$ cat config.mk
export PLATFORM = asap7
export DESIGN_NAME = button_conditioner
export DESIGN_NICKNAME = d
export VERILOG_FILES = /design/src/rtl/btn_cond_pkg.sv /design/src/rtl/btn_channel.sv /design/src/rtl/button_conditioner.sv
export SDC_FILE = /design/constraint.sdc
export NUM_CORES = 1
export LEC_CHECK = 0
export BUFFER_PORTS_ARGS = -buffer_cell BUFx2_ASAP7_75t_R
export CAP_MARGIN = 10
export CORE_ASPECT_RATIO = 0.75
export CORE_MARGIN = 1
export CORE_UTILIZATION = 55
export CORNER = BC
export CTS_CLUSTER_SIZE = 14
export DETAILED_ROUTE_END_ITERATION = 8
export GPL_TIMING_DRIVEN = 0
export PLACE_DENSITY = 0.73
export REMOVE_ABC_BUFFERS = 1
export SLEW_MARGIN = 20
export SYNTH_ARGS = -nofsm -noshare
export SYNTH_HDL_FRONTEND = slang
export SYNTH_SLANG_ARGS = --single-unit
$ cat constraint.sdc
# times in ps, capacitances in fF
create_clock -name clk -period 460 [get_ports clk]
set_input_delay 92 -clock clk [delete_from_list [all_inputs] [get_ports clk]]
set_output_delay 92 -clock clk [all_outputs]
set_load 0.5 [all_outputs]
$ cat src/rtl/btn_cond_pkg.sv
// Shared definitions for the pushbutton conditioner: channel indices of the
// board's five-way pad, the per-channel repeat FSM states and a width helper.
package btn_cond_pkg;

    localparam int BTN_C = 0;
    localparam int BTN_U = 1;
    localparam int BTN_L = 2;
    localparam int BTN_R = 3;
    localparam int BTN_D = 4;

    typedef enum logic [1:0] {
        ST_IDLE   = 2'd0,
        ST_HOLD   = 2'd1,
        ST_REPEAT = 2'd2
    } rep_state_e;

    function automatic int max_int(input int a, input int b);
        return (a > b) ? a : b;
    endfunction

endpackage

$ cat src/rtl/btn_channel.sv
// One button: 2-flop synchronizer, stable-level debounce and a press/auto-repeat
// pulse generator. btn_pulse is registered so it is glitch-free for the consumer.
module btn_channel
    import btn_cond_pkg::*;
#(
    parameter int DEBOUNCE_CYCLES = 1_000_000,
    parameter int REPEAT_DELAY    = 25_000_000,
    parameter int REPEAT_PERIOD   = 5_000_000,
    parameter bit REPEAT_EN       = 1'b1
) (
    input  logic clk,
    input  logic rst_n,
    input  logic btn_raw,
    output logic btn_level,
    output logic btn_pulse
);

    localparam int CW = $clog2(DEBOUNCE_CYCLES);
    localparam int TW = $clog2(max_int(REPEAT_DELAY, REPEAT_PERIOD));
    localparam logic [CW-1:0] CNT_LAST    = CW'(DEBOUNCE_CYCLES - 1);
    localparam logic [TW-1:0] DELAY_LAST  = TW'(REPEAT_DELAY - 1);
    localparam logic [TW-1:0] PERIOD_LAST = TW'(REPEAT_PERIOD - 1);

    logic          s1_q, s2_q;
    logic          stable_q, stable_d;
    logic [CW-1:0] cnt_q, cnt_d;
    rep_state_e    state_q, state_d;
    logic [TW-1:0] timer_q, timer_d;
    logic          pulse_q, pulse_d;
    logic          accept, rise, fall;

    always_ff @(posedge clk or negedge rst_n) begin
        if (!rst_n) begin
            s1_q     <= 1'b0;
            s2_q     <= 1'b0;
            stable_q <= 1'b0;
            cnt_q    <= '0;
        end else begin
            s1_q     <= btn_raw;
            s2_q     <= s1_q;
            stable_q <= stable_d;
            cnt_q    <= cnt_d;
        end
    end

    // Any sample that agrees with the stable level restarts the count.
    always_comb begin
        accept   = (s2_q != stable_q) && (cnt_q == CNT_LAST);
        stable_d = accept ? s2_q : stable_q;
        if ((s2_q == stable_q) || accept) begin
            cnt_d = '0;
        end else begin
            cnt_d = cnt_q + 1'b1;
        end
        rise = accept && s2_q;
        fall = accept && !s2_q;
    end

    always_ff @(posedge clk or negedge rst_n) begin
        if (!rst_n) begin
            state_q <= ST_IDLE;
            timer_q <= '0;
            pulse_q <= 1'b0;
        end else begin
            state_q <= state_d;
            timer_q <= timer_d;
            pulse_q <= pulse_d;
        end
    end

    always_comb begin
        state_d = state_q;
        timer_d = timer_q;
        if (fall) begin
            state_d = ST_IDLE;
            timer_d = '0;
        end else begin
            case (state_q)
                ST_IDLE: begin
                    if (rise) begin
                        state_d = REPEAT_EN ? ST_HOLD : ST_IDLE;
                        timer_d = '0;
                    end
                end
                ST_HOLD: begin
                    if (timer_q == DELAY_LAST) begin
                        state_d = ST_REPEAT;
                        timer_d = '0;
                    end else begin
                        timer_d = timer_q + 1'b1;
                    end
                end
                ST_REPEAT: begin
                    if (timer_q == PERIOD_LAST) begin
                        timer_d = '0;
                    end else begin
                        timer_d = timer_q + 1'b1;
                    end
                end
                default: begin
                    state_d = ST_IDLE;
                    timer_d = '0;
                end
            endcase
        end
    end

    // A release decision suppresses any repeat pulse due on the same edge.
    always_comb begin
        pulse_d = 1'b0;
        if (!fall) begin
            case (state_q)
                ST_IDLE:   pulse_d = rise;
                ST_HOLD:   pulse_d = (timer_q == DELAY_LAST);
                ST_REPEAT: pulse_d = (timer_q == PERIOD_LAST);
                default:   pulse_d = 1'b0;
            endcase
        end
    end

    assign btn_level = stable_q;
    assign btn_pulse = pulse_q;

endmodule

$ cat src/rtl/button_conditioner.sv
// Debounces N_BTN raw pushbuttons and produces level plus press/auto-repeat
// pulses; each channel is an independent btn_channel instance.
module button_conditioner
    import btn_cond_pkg::*;
#(
    parameter int               N_BTN           = 5,
    parameter int               DEBOUNCE_CYCLES = 1_000_000,
    parameter int               REPEAT_DELAY    = 25_000_000,
    parameter int               REPEAT_PERIOD   = 5_000_000,
    parameter logic [N_BTN-1:0] REPEAT_MASK     = 5'b11110
) (
    input  logic             clk,
    input  logic             rst_n,
    input  logic [N_BTN-1:0] btn_raw,
    output logic [N_BTN-1:0] btn_level,
    output logic [N_BTN-1:0] btn_pulse
);

    for (genvar gi = 0; gi < N_BTN; gi++) begin : g_chan
        btn_channel #(
            .DEBOUNCE_CYCLES(DEBOUNCE_CYCLES),
            .REPEAT_DELAY   (REPEAT_DELAY),
            .REPEAT_PERIOD  (REPEAT_PERIOD),
            .REPEAT_EN      (REPEAT_MASK[gi])
        ) u_chan (
            .clk      (clk),
            .rst_n    (rst_n),
            .btn_raw  (btn_raw[gi]),
            .btn_level(btn_level[gi]),
            .btn_pulse(btn_pulse[gi])
        );
    end

endmodule

==> metrics.csv, run 1 <==
stage,metric,value,unit
clock_tree,cts_hold_buffers,0,
global_routing,gr-total-overflow,0,
clock_tree,numCtsBuffers,25,
power_and_ir_drop,peakVddDrop,0.002806,V
critical_path,crit_path_top_delay_cell,DFFASRHQNx1,
layout,drive_above_1_share,22.00,%
yosys,yosysSeqAreaShare,50.06,%
routing,firstDrtPassIters,4,
critical_path,critPathArrivalTime,372,ps
yosys,syn-cell-area,172.6,sq um
power_and_ir_drop,power_density,6126,nW/um^2
yosys,synth_top_area_cell,DFFASRHQNx1,
timing,fin_crit_sh,66.87,%
global_routing,first_global_vias,9876,
floorplan,top_level_ports,17,
routing,detail_route.drc_violations,0,
critical_path,worstSetupPathType,register to register,
clock_tree,cts_setup_buffers,0,
yosys,yosys_warnings,1,
timing,max_clock_freq,3.251,GHz
placement,place.gp.congestion,0.5427,
placement,dp_hpwl,1844,um
clock_tree,cts_tree,done,
routing,drt-m2-wl,1173,um
yosys,syn_inst,1138,
timing,rsz0062_at_grt,false,
routing,drt_iter0_drc,318,
routing,viasPerCell,7.215,
layout,fin_cells,1503,
timing,relSlewSlack,45.80,%
run_status,status,completed,
timing,fin_skew,5.900,ps
yosys,synth_async_sr_flop_share,100.0,%
layout,fillCellCount,1589,
yosys,synthTopCellsByCount,"228 x DFFASRHQNx1, 140 x AND3x1, 94 x NAND2x1, 92 x INVx1, 76 x AND2x2",
layout,multi_input_area,79.37,sq um
routing,wirelength,2690,um
yosys,synth_ff_type,DFFASRHQNx1,
yosys,avgSynthCellArea,0.1517,sq um
critical_path,critPathMaxFanout,25,
yosys,synth-seq-cells,228,
clock_tree,cts_resized,0,
floorplan,dieHeight,17.34,um
timing,tns,0,ps
clock_tree,h-tree-depth,1,
yosys,synth.distinct_cells,28,
timing,drv_slew,0,
critical_path,worstSetupStartpointType,register,
global_routing,track_usage,8.403,%
timing,finalCriticalPeriod,307.6,ps
yosys,yosysMostFrequentCell,DFFASRHQNx1,
floorplan,rows,56,
layout,diodes,0,
yosys,synth_area_leaders,"DFFASRHQNx1 50%, AND3x1 7.1%, NAND2x1 4.8%, AND2x2 3.9%, OAI21x1 3.6%",
critical_path,required,524,ps
placement,port_buffers,16,
floorplan,core_area,308.6,sq um
routing,wl_per_cell,1.790,um
power_and_ir_drop,p_leak,90.09,nW
timing,holdWs,16.63,ps
placement,dp.cells,1458,
global_routing,grt_max_degree,75,
clock_tree,cts_max_path_buffers,3,
routing,m4_length,224,um
floorplan,start_util,55.94,%
layout,nets,1380,
global_routing,grt_pass1_wl,4543,um
worst_hold_path,hold_path.class,input pin to asynchronous set/reset pin,
timing,finalHoldViolations,0,
critical_path,crit_top_cell,AND5x1,
flow_run,drv_cap,0,
routing,vias,10840,
routing,ant_nets,0,
critical_path,critical-path-max-stage-delay,58,ps
layout,regArea,86.43,sq um
layout,area_growth,11.78,%
clock_tree,clock-root-buffer,BUFx4,
critical_path,crit_chain,"OR4x1, INVx1, AND5x1, AND5x1, NOR3x1, OA211x2",
routing,m3_length,1241,um
clock_tree,clock_latency,73,ps
clock_tree,cts.sinks,228,
clock_tree,clkTransAtPathRegs,13,ps
floorplan,die_area,389.5,sq um
critical_path,crit_path_end_kind,register,
floorplan,fp.dieW,22.46,um
timing,worst_slew_pin_slew,173.4,ps
yosys,yosysTopAreaCellShare,50.06,%
timing,setup_viol,0,
power breakdown:
group | internal [W] | leakage [nW] | switching (W)
Combinational | 0.0000138 | 60.3 | 0.0000414
Clock | 0.000434 | 6.80 | 0.000263
Sequential | 0.000423 | 22.9 | 0.00000703
cells by family after synthesis:
| kind of cell | share of synthesized area, % |
|---|---|
| AO/OA/AOI/OAI | 8.935 |
| XOR/XNOR | 6.325 |
| buffers and inverters | 3.935 |
| flip-flops | 50.06 |
| other | 0.02534 |
| AND/OR/NAND/NOR | 30.72 |
stage by stage:
stage | instance area [sq um] | total power, W | util, % | worst slack (ps)
floorplan | 179.8 | 0.0004735 | - | 182.6
global placement | 184.2 | 0.0004918 | 59.69 | 65.96
detailed placement | 185.3 | 0.0004955 | 60.03 | 161.8
CTS | 193.0 | 0.001191 | 62.53 | 154.6
global route | 193.0 | 0.001219 | 62.53 | 146.1
finish | 193.0 | 0.001182 | 62.53 | 152.4
cell type report:
class                           count  share of cell area [%]
Tap cell                          112                   1.692
Tie cell                          228                   5.168
Sequential cell                   228                   44.79
Inverter                           92                   2.085
Clock inverter                      1                 0.03778
Timing Repair Buffer               19                   1.141
Clock buffer                       44                   3.959
Multi-Input combinational cell    779                   41.13
worst paths after layout:
check                                        startpoint                          end  slack [ps]  depth (start not counted)
hold reg to reg                   g_chan[2].u_chan.s1_q        g_chan[2].u_chan.s2_q          31                          1
setup / recovery           g_chan[3].u_chan.timer_q[18]  g_chan[3].u_chan.timer_q[6]         152                          6
hold / removal                                    rst_n   g_chan[3].u_chan.cnt_q[16]          17                          1
min in group clk                             btn_raw[1]        g_chan[1].u_chan.s1_q          18                          1
setup reg to reg           g_chan[3].u_chan.timer_q[18]  g_chan[3].u_chan.timer_q[6]         152                          6
max in group asynchronous                         rst_n    g_chan[2].u_chan.cnt_q[0]         311                          4
critical path, delay by kind of cell, from the launching register on:
kind,cells,cell delay (ps)
buf+inv,1,10
flops,1,58
compound gates,1,56
simple gates,4,169
per-layer routing:
layer	track usage, %	share of wire, %	up-vias
M6	0	0	0
M7	0	0	-
M1	-	-	4151
M2	22.80	44	6173
M4	1.776	8.3	52
M3	15.74	46	468
M5	1.284	1.9	0
registers in the layout, summed over array words and instances (netlist names):
register and flops:
g_chan.u_chan.state_q 8, g_chan.u_chan.s1_q 5, g_chan.u_chan.btn_pulse 5, g_chan.u_chan.timer_q 100, g_chan.u_chan.cnt_q 100, g_chan.u_chan.btn_level 5
g_chan.u_chan.s2_q 5
placed cells by master (no fill, tap or decap), types with 40 or more instances in the layout:
cell type / instances
TIEHIx1: 228
DFFASRHQNx1: 228
INVx1: 92
OAI21x1: 54
AND2x2: 76
NAND2x1: 94
OR3x1: 70
OR2x2: 46
NOR2x1: 40
AND3x1: 140
No activity file was read; power rests on OpenSTA's default activity.
==> run 2, diff against run 1 <==
Clock period 460 ps to 305 ps, I/O delays scaled along.
==> run 2 against run 1 <==
Routed wire length grew 0.22%. Register-to-register slack got worse by 140 ps. Worst hold slack got worse by 6.2 ps. Final area is 0.56% higher. Count of clock-buffer cells in the layout is the same. Largest cell class unchanged.
==> metrics.csv, run 2 (synthesized netlist as in run 1, its figures left out) <==
stage,metric,value,unit,change
power_and_ir_drop,power_density,9204,nW/um^2,was 6126 nW/um^2
timing,fin_crit_sh,96.16,%,was 66.87%
critical_path,reg2reg_from,g_chan[2].u_chan.cnt_q[0],,was g_chan[3].u_chan.timer_q[18]
clock_tree,clkTransAtPathRegs,12,ps,was 13 ps
critical_path,crit_path_end_kind,register,,unchanged
routing,drt_iter0_drc,298,,was 318
critical_path,crit_path_top_delay_cell,DFFASRHQNx1,,unchanged
routing,wirelength,2696,um,was 2690 um
global_routing,grt_max_degree,75,,unchanged
power_and_ir_drop,pwr-share-comb,4.9,%,was 4.7%
routing,ant_nets,0,,unchanged
critical_path,crit_top_cell,OR5x1,,was AND5x1
power_and_ir_drop,peakVddDrop,0.004246,V,was 0.002806 V
clock_tree,clock-root-buffer,BUFx4,,unchanged
routing,firstDrtPassIters,4,,unchanged
critical_path,worstSetupStartpointType,register,,unchanged
clock_tree,clock_latency,73,ps,about the same
placement,place.gp.congestion,0.5427,,unchanged
routing,detail_route.drc_violations,0,,unchanged
critical_path,worstSetupPathType,register to register,,unchanged
critical_path,crit_chain,"OR5x1, OR5x1, OR5x1, OR3x4, XOR2x2, AND2x2",,"was OR4x1, INVx1, AND5x1, AND5x1, NOR3x1, OA211x2"
critical_path,r2r_end,g_chan[2].u_chan.cnt_q[17],,was g_chan[3].u_chan.timer_q[6]
clock_tree,cts_tree,done,,unchanged
worst_hold_path,holdPathStages,3,,
power_and_ir_drop,p_int,0.001317,W,was 0.0008711 W
routing,m3_length,1252,um,was 1241 um
routing,m4_length,223,um,was 224 um
layout,diodes,0,,unchanged
floorplan,core_area,308.6,sq um,unchanged
clock_tree,cts.sinks,228,,unchanged
clock_tree,numCtsBuffers,25,,unchanged
layout,nets,1393,,was 1380
floorplan,fp.dieW,22.46,um,unchanged
routing,vias,10950,,was 10840
critical_path,critical-path-max-stage-delay,54,ps,was 58 ps
layout,largestRegisters,"g_chan.u_chan.cnt_q: 100 flops, g_chan.u_chan.timer_q: 100 flops, g_chan.u_chan.state_q: 8 flops",,unchanged
timing,fin_skew,6.048,ps,was 5.900 ps
floorplan,top_level_ports,17,,unchanged
placement,post-place-ws,6.827,ps,was 161.8 ps
global_routing,first_global_vias,9899,,was 9876
global_routing,track_usage,8.441,%,was 8.403%
timing,holdWs,10.45,ps,was 16.63 ps
clock_tree,cts_max_path_buffers,3,,unchanged
power_and_ir_drop,seq_power_share,36.3,%,was 36.4%
timing,finalHoldViolations,0,,unchanged
floorplan,start_util,55.94,%,unchanged
flow_run,drv_cap,0,,unchanged
floorplan,dieHeight,17.34,um,unchanged
critical_path,critPathMaxFanout,5,,was 25
run_status,status,completed,,unchanged
global_routing,gr-total-overflow,0,,unchanged
timing,setup_viol,0,,unchanged
global_routing,grt_pass1_wl,4561,um,was 4543 um
layout,drive_above_1_share,22.79,%,was 22.00%
worst_hold_path,hold_path.class,input pin to register,,was input pin to asynchronous set/reset pin
timing,setup_slack,11.70,ps,was 152.4 ps
critical_path,critPathArrivalTime,352,ps,was 372 ps
layout,post-route-util,62.88,%,was 62.53%
placement,port_buffers,16,,unchanged
clock_tree,h-tree-depth,1,,unchanged
timing,drv_slew,0,,unchanged
critical_path,required,363,ps,was 524 ps
timing,relSlewSlack,50.16,%,was 45.80%
routing,drt-m2-wl,1168,um,was 1173 um
routing,viasPerCell,7.222,,was 7.215
power_and_ir_drop,clockPowerShare,58.8,%,was 58.9%
layout,layout_common_cells,"228 x DFFASRHQNx1, 228 x TIEHIx1, 140 x AND3x1",,unchanged
power_and_ir_drop,p_total,0.001786,W,was 0.001182 W
critical_path,r2r_cells,6,,unchanged
routing,wl_per_cell,1.778,um,was 1.790 um
layout,area_growth,12.41,%,was 11.78%
worst_hold_path,min-delay-start,btn_raw[1],,
timing,worst_slew_pin_slew,159.5,ps,was 173.4 ps
worst_hold_path,min_to,g_chan[1].u_chan.s1_q,,
floorplan,die_area,389.5,sq um,unchanged
power_and_ir_drop,p_sw,0.0004695,W,was 0.0003109 W
placement,dp_hpwl,1844,um,unchanged
timing,max_clock_freq,3.409,GHz,was 3.251 GHz
floorplan,rows,56,,unchanged
power_and_ir_drop,swShare,26.29,%,was 26.30%
power_and_ir_drop,p_leak,90.79,nW,was 90.09 nW
timing,rsz0062_at_grt,false,,unchanged
critical_path,reg2reg_slack,12,ps,was 152 ps
timing,finalCriticalPeriod,293.3,ps,was 307.6 ps
==> run 2: cell count changes in the layout (fill, tap and decap cells not counted), sizes merged <==
cell and change:
BUF +13
==> run 2: how the worst max path moves through the flow <==
stage                     depth (start not counted)                    startpoint  slack [ps]                           end
final                                             6     g_chan[2].u_chan.cnt_q[0]          12    g_chan[2].u_chan.cnt_q[17]
after global routing                              6     g_chan[2].u_chan.cnt_q[0]           6    g_chan[2].u_chan.cnt_q[17]
after CTS                                         6     g_chan[2].u_chan.cnt_q[0]          13    g_chan[2].u_chan.cnt_q[17]
after detailed placement                          6  g_chan[3].u_chan.timer_q[18]           7  g_chan[3].u_chan.timer_q[19]
after global placement                            1                         rst_n         -58  g_chan[1].u_chan.timer_q[13]
after floorplan                                   6     g_chan[2].u_chan.cnt_q[0]          28    g_chan[2].u_chan.cnt_q[17]
==> run 2: critical path, delay by kind of cell, from the launching register on <==
kind	cells	cell delay, ps
simple gates	5	198
flops	1	54
xor+xnor	1	25
==> run 2: through the flow <==
| stage | area (sq um) | instances | TNS (ps) |
|---|---|---|---|
| 2_1_floorplan | 179.8 | 1327 | 0 |
| 3_3_place_gp | 184.2 | 1455 | -8940 |
| 3_5_place_dp | 185.3 | 1458 | 0 |
| 4_1_cts | 194.1 | 1516 | 0 |
| 5_1_grt | 194.1 | 1516 | 0 |
| 6_report | 194.1 | 1516 | 0 |
==> run 2: layout make-up <==
cell class | instances | area [sq um]
fill | 1600 | 114.6
sequential | 228 | 86.43
multi-input combinational | 779 | 79.50
tie | 228 | 9.973
clock buffer | 44 | 7.640
inverter | 92 | 4.024
tap | 112 | 3.266
timing repair buffer | 32 | 3.149
clock inverter | 1 | 0.07290
==> run 2: per-layer routing <==
layer	vias up	track usage (%)	share of wire, %
M3	497	15.81	46
M5	0	1.326	1.9
M7	-	0	0
M2	6222	22.91	43
M4	53	1.736	8.3
M1	4176	-	-
M6	0	0	0
==> run 2: repair_timing <==
item	4_1_cts	5_1_grt
endpoints found under the setup margin	1	0
hold endpoints to repair	32	0
setup buffers	0	0
hold buffers	13	0
resized for setup	1	0
==> run 2: power groups by stage <==
| stage | Combinational (W) | Clock [W] | Sequential [W] |
|---|---|---|---|
| after floorplan | 0.0000508 | 0 | 0.000663 |
| after global placement | 0.0000764 | 0 | 0.000665 |
| after detailed placement | 0.0000827 | 0 | 0.000665 |
| after CTS | 0.0000865 | 0.00106 | 0.000649 |
| after global routing | 0.0000937 | 0.00110 | 0.000649 |
| final | 0.0000871 | 0.00105 | 0.000649 |
